==> config.mk <==
export PLATFORM = asap7
export DESIGN_NAME = program_sequencer
export DESIGN_NICKNAME = d
export VERILOG_FILES = /design/src/rtl/program_sequencer.sv
export SDC_FILE = /design/constraint.sdc
export NUM_CORES = 1
export LEC_CHECK = 0
export BUFFER_PORTS_ARGS = -buffer_cell BUFx2_ASAP7_75t_R
export CORE_MARGIN = 0.75
export CORE_UTILIZATION = 55
export CORNER = TC
export CTS_CLUSTER_DIAMETER = 20
export CTS_CLUSTER_SIZE = 24
export DETAILED_ROUTE_END_ITERATION = 12
export PLACE_DENSITY = 0.85
export SYNTH_ARGS = -nofsm -noshare
export SYNTH_HDL_FRONTEND = slang
export SYNTH_SLANG_ARGS = --single-unit
==> constraint.sdc <==
# times in ps, capacitances in fF
create_clock -name clk -period 620 [get_ports clk]
set_input_delay 0 -clock clk [delete_from_list [all_inputs] [get_ports clk]]
set_output_delay 0 -clock clk [all_outputs]
set_load 1 [all_outputs]
==> src/rtl/program_sequencer.sv <==
// Program sequencer: fetch-address generation, jump selection and a
// run/halt/step/breakpoint debug controller for a simple in-order core.
module program_sequencer (
  input  logic        clk,
  input  logic        sync_reset,
  input  logic        jmp,
  input  logic        jmp_nz,
  input  logic        dont_jmp,
  input  logic [3:0]  jmp_addr,
  input  logic        boot_halt,
  input  logic        run,
  input  logic        halt,
  input  logic        step,
  input  logic        bp_en,
  input  logic [7:0]  bp_addr,
  output logic [7:0]  pm_addr,
  output logic [7:0]  pc,
  output logic        hold,
  output logic [1:0]  state,
  output logic [15:0] retired
);

  typedef enum logic [1:0] {
    RESET_S = 2'b00,
    RUN     = 2'b01,
    HALTED  = 2'b10,
    STEP    = 2'b11
  } state_t;

  state_t      state_q, state_d;
  logic [7:0]  pc_q;
  logic [15:0] retired_q;
  logic        first_run_q;
  logic        bp_hit;
  logic [7:0]  jump_target;

  assign jump_target = {jmp_addr, 4'h0};

  // Fetch address: re-fetch the current instruction while held so ir and pc stay paired.
  always_comb begin
    hold    = (state_q == RESET_S) || (state_q == HALTED);
    pm_addr = pc_q + 8'd1;
    if (state_q == RESET_S) begin
      pm_addr = 8'h00;
    end else if (hold) begin
      pm_addr = pc_q;
    end else if (jmp || (jmp_nz && !dont_jmp)) begin
      pm_addr = jump_target;
    end
  end

  // The first RUN cycle after a resume is masked so we can leave a breakpoint address.
  assign bp_hit = bp_en && !first_run_q && (pm_addr == bp_addr);

  always_comb begin
    state_d = state_q;
    case (state_q)
      RESET_S: state_d = boot_halt ? HALTED : RUN;
      RUN: begin
        if (halt || bp_hit) state_d = HALTED;
      end
      HALTED: begin
        if (halt)      state_d = HALTED;
        else if (step) state_d = STEP;
        else if (run)  state_d = RUN;
      end
      STEP:    state_d = HALTED;
      default: state_d = RESET_S;
    endcase
  end

  always_ff @(posedge clk or posedge sync_reset) begin
    if (sync_reset) begin
      state_q     <= RESET_S;
      pc_q        <= 8'h00;
      retired_q   <= 16'h0000;
      first_run_q <= 1'b0;
    end else begin
      state_q     <= state_d;
      pc_q        <= pm_addr;
      first_run_q <= (state_q == HALTED) && (state_d == RUN);
      if (!hold && (retired_q != 16'hFFFF)) begin
        retired_q <= retired_q + 16'd1;
      end
    end
  end

  assign pc      = pc_q;
  assign state   = state_q;
  assign retired = retired_q;

endmodule

==> results of run 1 <==
## registers in the layout (all words and copies together) (netlist names)
| signal | cells |
|---|---|
| state | 2 |
| pc | 8 |
| retired | 16 |
| first_run_q | 1 |
## Yosys cell counts
cell type,instances,area share
AO21x1,9,0.033
XNOR2x2,6,0.040
AO32x1,1,0.0049
INVx1,32,0.059
NAND2x1,2,0.0073
OR3x1,13,0.048
OA21x2,3,0.013
XOR2x2,5,0.034
BUFx6f,3,0.018
NAND3x1,1,0.0067
OR4x2,1,0.0049
DFFASRHQNx1,27,0.43
INVx4,1,0.0037
OR5x1,2,0.0098
XNOR2x1,4,0.029
AND2x2,10,0.037
AND5x1,1,0.0049
TIEHIx1,1,0.0018
INVx2,1,0.0024
AND4x1,2,0.0086
OR5x2,2,0.011
AND3x1,3,0.011
NOR2x1,4,0.015
OR3x2,2,0.0086
NOR3x1,1,0.0067
NOR2x2,1,0.0061
XOR2x1,1,0.0073
OA211x2,4,0.020
INVx3,1,0.0031
OR4x1,8,0.034
OA221x2,1,0.0098
AO221x1,1,0.0061
AO22x1,1,0.0055
AOI22x1,1,0.0061
OR2x2,1,0.0037
BUFx3,1,0.0037
OAI21x1,9,0.044
BUFx2,1,0.0031
## repair_timing
| item | CTS | global route |
|---|---|---|
| setup buffers | 0 | 0 |
| hold endpoints to repair | 27 | 0 |
| hold buffers | 15 | 0 |
## layer usage
layer | share of wire | vias up
M1 | - | 719
M6 | 0 | 0
M3 | 0.48 | 159
M2 | 0.35 | 984
M4 | 0.11 | 34
M7 | 0 | -
M5 | 0.062 | 2
## cell type report
cell class              instances  area [um2]
well taps                      48        1.40
tie cells                      27        1.18
clock inverters                 1      0.0875
flip-flops and latches         27        10.2
repair buffers                 71        5.18
multi-input cells             100        11.3
fillers                       238        11.1
inverters                      35        1.62
clock buffers                   3       0.219
## worst paths after layout
check / from / end / slack (ps) / depth (start not counted)
setup / recovery: state[0] / state[1] / 195 / 9
hold / removal: jmp / pc[3] / 2 / 5
setup reg to reg: state[0] / state[1] / 195 / 9
hold reg to reg: retired[14] / retired[14] / 60 / 1
max in group asynchronous: sync_reset / pc[5] / 568 / 3
min in group asynchronous: sync_reset / retired[0] / 15 / 3
## stage by stage
step           instances  utilization  area (um2)
6_report             312        0.738        31.2
5_1_grt              312        0.738        31.2
4_1_cts              312        0.738        31.2
3_5_place_dp         293        0.705        29.8
3_3_place_gp         293        0.705        29.8
2_1_floorplan        194            -        25.0
## where the power goes
| group | internal [mW] | switching [mW] | total (mW) | leakage [nW] |
|---|---|---|---|---|
| Clock | 0.00588 | 0.0161 | 0.0220 | 0.307 |
| Combinational | 0.0429 | 0.0350 | 0.0779 | 18.1 |
| Sequential | 0.0538 | 0.0169 | 0.0707 | 4.21 |
## critical path, stage by stage (launching register included)
cell,delay [ps]
DFFASRHQNx1,130
NOR2x2,33
OA21x2,35
OA211x2,41
XOR2x1,27
OR4x1,37
OR5x1,52
BUFx2,25
OAI21x1,12
BUFx2,19
## cells by family after synthesis
kind of cell,after synthesis,share of synthesized area
buffers and inverters,40,0.0930
flip-flops,27,0.430
other,1,0.00184
AND/OR/NAND/NOR,54,0.223
XOR/XNOR,16,0.111
AO/OA/AOI/OAI,30,0.142
==> out/results.ini, run 1 <==
[timing]
setup_viol=0
rsz0062_at_grt=no
finalCritPeriodShare=0.685
final-hold-violation-count=0
fin_setup_tns_ps=0
worst_slew_pin_slew_ps=224
fin_ws_ps=195
finalCriticalPeriod_ps=425
fmax_mhz=2350
slew_headroom=0.301
fin_skew_ps=5.80
whs_ps=1.91
slew_violations=0

[grt]
overflow=0
grt_max_degree=28
grt_usage=0.0919
grtUsagem4=0.0233
busiest_layer=M2
grt_first_pass_wirelength_um=775
use_m2=0.207
m3_usage=0.176
grt_pass1_vias=1787

[synthesis]
syn_avg_cell_area_um2=0.142
synth_seq_cells=27
post_synth_instance_area_um2=23.8
syn_inst=168
yosys.cell_types.count=38
ys.warnings.count=1
ys_seq_area_frac=0.430

[cts]
root_buffer=BUFx2
cts_max_level=1
numClockSinks=27
cts.reportedPaths.clkPinSlew_ps=46
cts.path.max_buffers=2
cts_buffers=3
cts_tree=built
cts_resized=0
worstSkewPairLatency_ps=53

[power_and_ir_drop]
power_uw=171
pwr_density_cell_mw_per_mm2=5460
p_leak_nw=22.6
ir_drop_mv=1.16

[critical_path]
crit_fanout=17
crit_required_ps=662
cp_data_arrival_time_ps=467
worstSetupEndpointType=register
critPathLaunchType=register
path_class=reg2reg

[placement]
detailed_place_hpwl_um=359
preCtsSetupSlack_ps=229
place.gp.congestion=0.557
io_buffer_count=56

[routing]
m2Wirelength_um=163
drt-pass1-iter-count=2
post_drt_via_cell_ratio=6.08
ant_nets=0
wl_per_cell_um=1.50
drtIter0Drc=38
wl_um=469
drc=0
m4WireLength_um=52
route.m3.wl_um=223
vias=1898

[run_status]
status=completed

[finish]
layout_common_cells=BUFx2, INVx1, DFFASRHQNx1, TIEHIx1, OR3x1
syn2layout_area_growth_pct=31.1
num_antenna_cells=0
final_common_cell=BUFx2
final_nets=287
final_layout_size_suffix_gt1_frac=0.432

[floorplanning]
die_y_um=8.08
dieArea_um2=65.3
std_cell_rows=24
die_w_um=8.08
pin_count=57
initial_core_util=0.563
core_um2=42.3

[min_path]
hold_path.class=in2reg

[flow_run]
maxCapViolCount=0

No activity file was read; power rests on OpenSTA's default activity.
==> run 2, diff against run 1 <==
--- a/config.mk
+++ b/config.mk
@@ -7,12 +7,12 @@
 export LEC_CHECK = 0
 export BUFFER_PORTS_ARGS = -buffer_cell BUFx2_ASAP7_75t_R
 export CORE_MARGIN = 0.75
-export CORE_UTILIZATION = 55
+export CORE_UTILIZATION = 52
 export CORNER = TC
 export CTS_CLUSTER_DIAMETER = 20
 export CTS_CLUSTER_SIZE = 24
 export DETAILED_ROUTE_END_ITERATION = 12
-export PLACE_DENSITY = 0.85
+export PLACE_DENSITY = 0.81
 export SYNTH_ARGS = -nofsm -noshare
 export SYNTH_HDL_FRONTEND = slang
 export SYNTH_SLANG_ARGS = --single-unit
==> constraint.sdc (replaced) <==
# times in ps, capacitances in fF
create_clock -name clk -period 405 [get_ports clk]
set_input_delay 0 -clock clk [delete_from_list [all_inputs] [get_ports clk]]
set_output_delay 0 -clock clk [all_outputs]
set_load 1 [all_outputs]
==> run 2 against run 1 <==
Effect of this change: total power up 58%; worst hold slack better by 1.3 ps; global-route usage down 0.46 points; routed wire length down 1.7%; largest cell class unchanged.
==> out/results.ini, run 2 (synthesis gave the netlist of run 1 again) <==
[floorplanning]
pin_count=57  ; unchanged
std_cell_rows=24  ; unchanged
core_um2=43.7  ; +3.3%
dieArea_um2=68.4  ; +4.7%
initial_core_util=0.545  ; -0.0180
die_y_um=8.27  ; +2.3%
die_w_um=8.27  ; +2.3%

[routing]
post_drt_via_cell_ratio=5.90  ; -3.0%
wl_um=461  ; -1.7%
drc=0  ; unchanged
drt-pass1-iter-count=3  ; +1
drtIter0Drc=29  ; -24%
vias=1888  ; -0.53%
ant_nets=0  ; unchanged
wl_per_cell_um=1.44  ; -4.2%

[run_status]
status=completed

[finish]
register_area_um2=10.2  ; unchanged
layout_common_cells=BUFx2, INVx1, DFFASRHQNx1, TIEHIx1, OR3x1
largest_register_ffs=16  ; unchanged
num_antenna_cells=0  ; unchanged
fillCellCount=243  ; +2.1%
stdcell_area_um2=32.0  ; +2.3%
multi_input_area_um2=11.3  ; unchanged
final_layout_size_suffix_gt1_frac=0.449  ; +0.0167
final_nets=295  ; +2.8%
syn2layout_area_growth_pct=34.1
final_common_cell=BUFx2

[grt]
grt_pass1_vias=1801  ; +0.78%
grt_usage=0.0873  ; -0.00456
grt_first_pass_wirelength_um=760  ; -1.9%
overflow=0  ; unchanged
grt_max_degree=28  ; unchanged

[critical_path]
endpoint=state[1]
crit_fanout=14  ; -3
critPathMaxStageDelay_ps=84  ; -47 ps
crit_chain=BUFx6f -> NOR2x2 -> OA21x2 -> OA211x2 -> XOR2x1 -> OR4x1 -> OR5x1 -> BUFx2 -> OAI21x1 -> BUFx2
crit_required_ps=445  ; -217 ps
rr_startpoint=state[0]
r2r_slack_ps=15  ; -180 ps
cpMostUsedCell=BUFx2
rr_endpoint=state[1]
cp_data_arrival_time_ps=430  ; -37 ps
crit_start=state[0]
cp_top_family=simple AND/OR/NAND/NOR gates
path_class=reg2reg
worstSetupEndpointType=register
critPathLaunchType=register
cp.depth=10  ; +1
reg2reg_depth=10  ; +1
slowest_stage=DFFASRHQNx1
path_buf_inv=3  ; +1

[timing]
finalCriticalPeriod_ps=390  ; -35.2 ps
finalCritPeriodShare=0.962  ; +0.277
fmax_mhz=2570  ; +9.0%
rsz0062_at_grt=no
slew_headroom=0.281  ; -0.0193
final-hold-violation-count=0  ; unchanged
slew_violations=0  ; unchanged
setup_viol=0  ; unchanged
worst_slew_pin_slew_ps=230  ; +6.17 ps
fin_setup_tns_ps=0  ; unchanged
fin_skew_ps=6.09  ; +0.282 ps

[placement]
detailed_place_hpwl_um=355  ; -1.1%
io_buffer_count=56  ; unchanged
placed_cell_area_um2=30.2  ; +1.1%
place.gp.congestion=0.522  ; -6.3%

[min_path]
hold_path.class=in2reg
hp-start=bp_addr[6]

[flow_run]
maxCapViolCount=0  ; unchanged

[cts]
cts_resized=0  ; unchanged
cts.path.max_buffers=2  ; unchanged
cts_buffers=3  ; unchanged
hold_buffers=20  ; +5
cts_setup_buffers=0  ; unchanged
numClockSinks=27  ; unchanged
cts_max_level=1  ; unchanged
cts.reportedPaths.clkPinSlew_ps=52  ; +5 ps
worstSkewPairLatency_ps=55  ; +2 ps
root_buffer=BUFx2
cts_tree=built

[power_and_ir_drop]
p_leak_nw=23.5  ; +3.8%
pwr_density_cell_mw_per_mm2=8440  ; +54%
power_uw=270  ; +58%
ir_drop_mv=1.89  ; +64%

==> run 2: cell types whose count changed in the layout (fill, tap and decap cells not counted) <==
cell / before / now
BUFx2: 74 / 79
BUFx3: 0 / 2
BUFx6f: 0 / 1
INVx4: 2 / 1
INVx6: 0 / 1
==> run 2: layout make-up <==
cell class	instances	area share
multi-input combinational	100	0.354
sequential	27	0.320
timing repair buffer	79	0.183
inverter	35	0.0506
tap	48	0.0438
tie	27	0.0370
clock buffer	3	0.00684
clock inverter	1	0.00365
==> run 2: stage by stage <==
step | instances | hold WS, ps | util | setup WS [ps]
global placement | 296 | 25.1 | 0.690 | 53.6
CTS | 320 | 1.49 | 0.731 | 17.1
global route | 320 | 1.37 | 0.731 | 4.08
finish | 320 | 3.20 | 0.731 | 15.5
detailed placement | 296 | 25.5 | 0.690 | 52.5
floorplan | 194 | 5.37 | - | 59.3
==> run 2: worst reg2reg max path, stage by stage (launching register included) <==
cell,delay (ps)
DFFASRHQNx1,84
BUFx6f,33
NOR2x2,18
OA21x2,28
OA211x2,42
XOR2x1,27
OR4x1,38
OR5x1,51
BUFx2,24
OAI21x1,11
BUFx2,19
==> run 2: power by group <==
part / leakage, nW / internal [mW] / switching (mW) / total [mW]
clock network: 0.358 / 0.00961 / 0.0267 / 0.0363
logic: 18.9 / 0.0709 / 0.0604 / 0.131
registers: 4.21 / 0.0823 / 0.0197 / 0.102
==> run 2: how the worst min path moves through the flow <==
stage | end | slack, ps | depth (start not counted)
floorplan | first_run_q | 5 | 1
finish | state[1] | 3 | 5
global route | pc[3] | 1 | 4
CTS | pc[3] | 1 | 4
detailed placement | first_run_q | 25 | 2
global placement | first_run_q | 25 | 2
==> run 2: layer usage <==
layer,GRT usage,part of all wire,wire length (um)
M7,0,0,0
M6,0,0,0
M5,0.0304,0.052,24
M4,0.0252,0.10,46
M3,0.169,0.49,225
M2,0.202,0.36,164
==> run 3, diff against run 2 <==
==> constraint.sdc (replaced) <==
# times in ps, capacitances in fF
create_clock -name clk -period 400 [get_ports clk]
set_input_delay 0 -clock clk [delete_from_list [all_inputs] [get_ports clk]]
set_output_delay 0 -clock clk [all_outputs]
set_load 1 [all_outputs]
==> run 3 against run 2 <==
Effect of this change: sequential power is essentially flat; non-clock buffer count unchanged; first-iteration DRC count increased by 45%; global-route usage is 0.074 points higher; final cell count did not move; die area unchanged.
==> out/results.ini, run 3 (synthesis gave the netlist of run 1 again) <==
[timing]
fin_ws_ps=19.1  ; +3.66 ps
rsz0062_at_grt=no
slew_violations=0  ; unchanged
fin_setup_tns_ps=0  ; unchanged
slew_headroom=0.279  ; -0.00261
finalCritPeriodShare=0.952  ; -0.00963
final-hold-violation-count=0  ; unchanged
fin_skew_ps=5.49  ; -0.599 ps
fmax_mhz=2630  ; +2.3%
worst_slew_pin_slew_ps=231  ; +0.836 ps
finalCriticalPeriod_ps=381  ; -8.66 ps
setup_viol=0  ; unchanged
whs_ps=1.67  ; -1.53 ps

[min_path]
hp-start=bp_addr[7]
hold_path_depth=5  ; unchanged
worstHoldEndpoint=state[1]
hold_path.class=in2reg

[finish]
syn2layout_area_growth_pct=34.2  ; about the same
stdcell_area_um2=32.0  ; about the same
final_cells=320  ; unchanged
layout_common_cells=BUFx2, INVx1, DFFASRHQNx1, TIEHIx1, OR3x1
final_layout_size_suffix_gt1_frac=0.449  ; unchanged
final_common_cell=BUFx2
final_nets=295  ; unchanged
final_util=0.731  ; about the same
largest_register_ffs=16  ; unchanged
num_antenna_cells=0  ; unchanged
fillCellCount=249  ; +2.5%

[power_and_ir_drop]
p_leak_nw=23.5  ; +0.24%
power_uw=274  ; +1.6%
ir_drop_mv=1.97  ; +4.3%
pwr_density_cell_mw_per_mm2=8560  ; +1.5%

[routing]
wl_per_cell_um=1.44  ; -0.22%
drc=0  ; unchanged
m2Wirelength_um=164  ; unchanged
drt-pass1-iter-count=3  ; unchanged
post_drt_via_cell_ratio=5.96  ; +1.0%
ant_nets=0  ; unchanged
drtIter0Drc=42  ; +45%
vias=1907  ; +1.0%
wl_um=460  ; -0.22%
route.m3.wl_um=225  ; unchanged
m4WireLength_um=47  ; +2.2%

[critical_path]
critPathLaunchType=register
crit_chain=BUFx6f -> NOR2x2 -> OA21x2 -> OA211x2 -> XOR2x1 -> OR4x1 -> OR5x1 -> BUFx2 -> OAI21x1 -> BUFx2
crit_fanout=14  ; unchanged
crit_required_ps=440  ; -5 ps
reg2reg_depth=10  ; unchanged
worstSetupEndpointType=register
cp_data_arrival_time_ps=421  ; -9 ps
r2r_slack_ps=19  ; +4 ps
rr_startpoint=state[0]
path_buf_inv=3  ; unchanged
rr_endpoint=state[1]
path_class=reg2reg
cp_top_family=simple AND/OR/NAND/NOR gates
critPathMaxStageDelay_ps=78  ; -6 ps
slowest_stage=DFFASRHQNx1
cpMostUsedCell=BUFx2

[cts]
cts.reportedPaths.clkPinSlew_ps=51  ; about the same
numClockSinks=27  ; unchanged
cts_tree=built
cts.path.max_buffers=2  ; unchanged
cts_max_level=1  ; unchanged
worstSkewPairLatency_ps=54  ; about the same
cts_buffers=3  ; unchanged
root_buffer=BUFx2

[floorplanning]
pin_count=57  ; unchanged
die_y_um=8.27  ; unchanged
initial_core_util=0.545  ; unchanged
die_w_um=8.27  ; unchanged
dieArea_um2=68.4  ; unchanged
core_um2=43.7  ; unchanged
std_cell_rows=24  ; unchanged

[grt]
grt_first_pass_wirelength_um=769  ; +1.2%
overflow=0  ; unchanged
grt_pass1_vias=1790  ; -0.61%
grt_usage=0.0880  ; +0.000737
grt_max_degree=28  ; unchanged

[placement]
place_inst=296  ; unchanged
detailed_place_hpwl_um=361  ; +1.8%
preCtsSetupSlack_ps=47.4  ; -5.08 ps
placed_cell_area_um2=30.2  ; unchanged
io_buffer_count=56  ; unchanged
place.gp.congestion=0.521  ; -0.17%

[run_status]
status=completed

[flow_run]
maxCapViolCount=0  ; unchanged

==> run 3: worst max-delay path by stage <==
| stage | from | to | slack (ps) | cells past startpoint |
|---|---|---|---|---|
| floorplan | retired[4] | retired[7] | 54 | 8 |
| global placement | retired[5] | retired[7] | 49 | 7 |
| detailed placement | retired[5] | retired[7] | 47 | 7 |
| CTS | state[0] | state[1] | 12 | 10 |
| global route | state[0] | state[1] | 7 | 10 |
| finish | state[0] | state[1] | 19 | 10 |
==> run 3: area by class of cell <==
type                            count  area (um2)  area share
Clock buffer                        3       0.219     0.00684
Clock inverter                      1       0.117     0.00365
Inverter                           35        1.62      0.0506
Multi-Input combinational cell    100        11.3       0.354
Sequential cell                    27        10.2       0.320
Tap cell                           48        1.40      0.0438
Tie cell                           27        1.18      0.0369
Timing Repair Buffer               79        5.88       0.184
==> run 3: worst min-delay path, cell delays in order <==
cell and delay [ps]:
BUFx2 14, XNOR2x2 22, OR4x1 18, OAI21x1 9, BUFx2 17
==> run 3: repair_timing <==
action / CTS / global route
gates resized for setup: 0 / 0
endpoints found under the hold margin: 28 / 0
endpoints found under the setup margin: 0 / 1
hold buffers: 19 / 0
setup buffers: 0 / 1
==> run 3: power by group <==
part	internal, mW	switching [mW]	leakage (nW)
Combinational	0.0723	0.0619	19.0
Clock	0.00974	0.0268	0.358
Sequential	0.0833	0.0197	4.21
Total	0.165	0.108	23.5
==> run 3: per-layer routing <==
layer | share of wire | up-vias | track usage
M1 | - | 735 | -
M2 | 0.36 | 996 | 0.201
M3 | 0.49 | 135 | 0.171
M4 | 0.10 | 41 | 0.0264
M5 | 0.052 | 0 | 0.0311
M6 | 0 | 0 | 0
M7 | 0 | - | 0
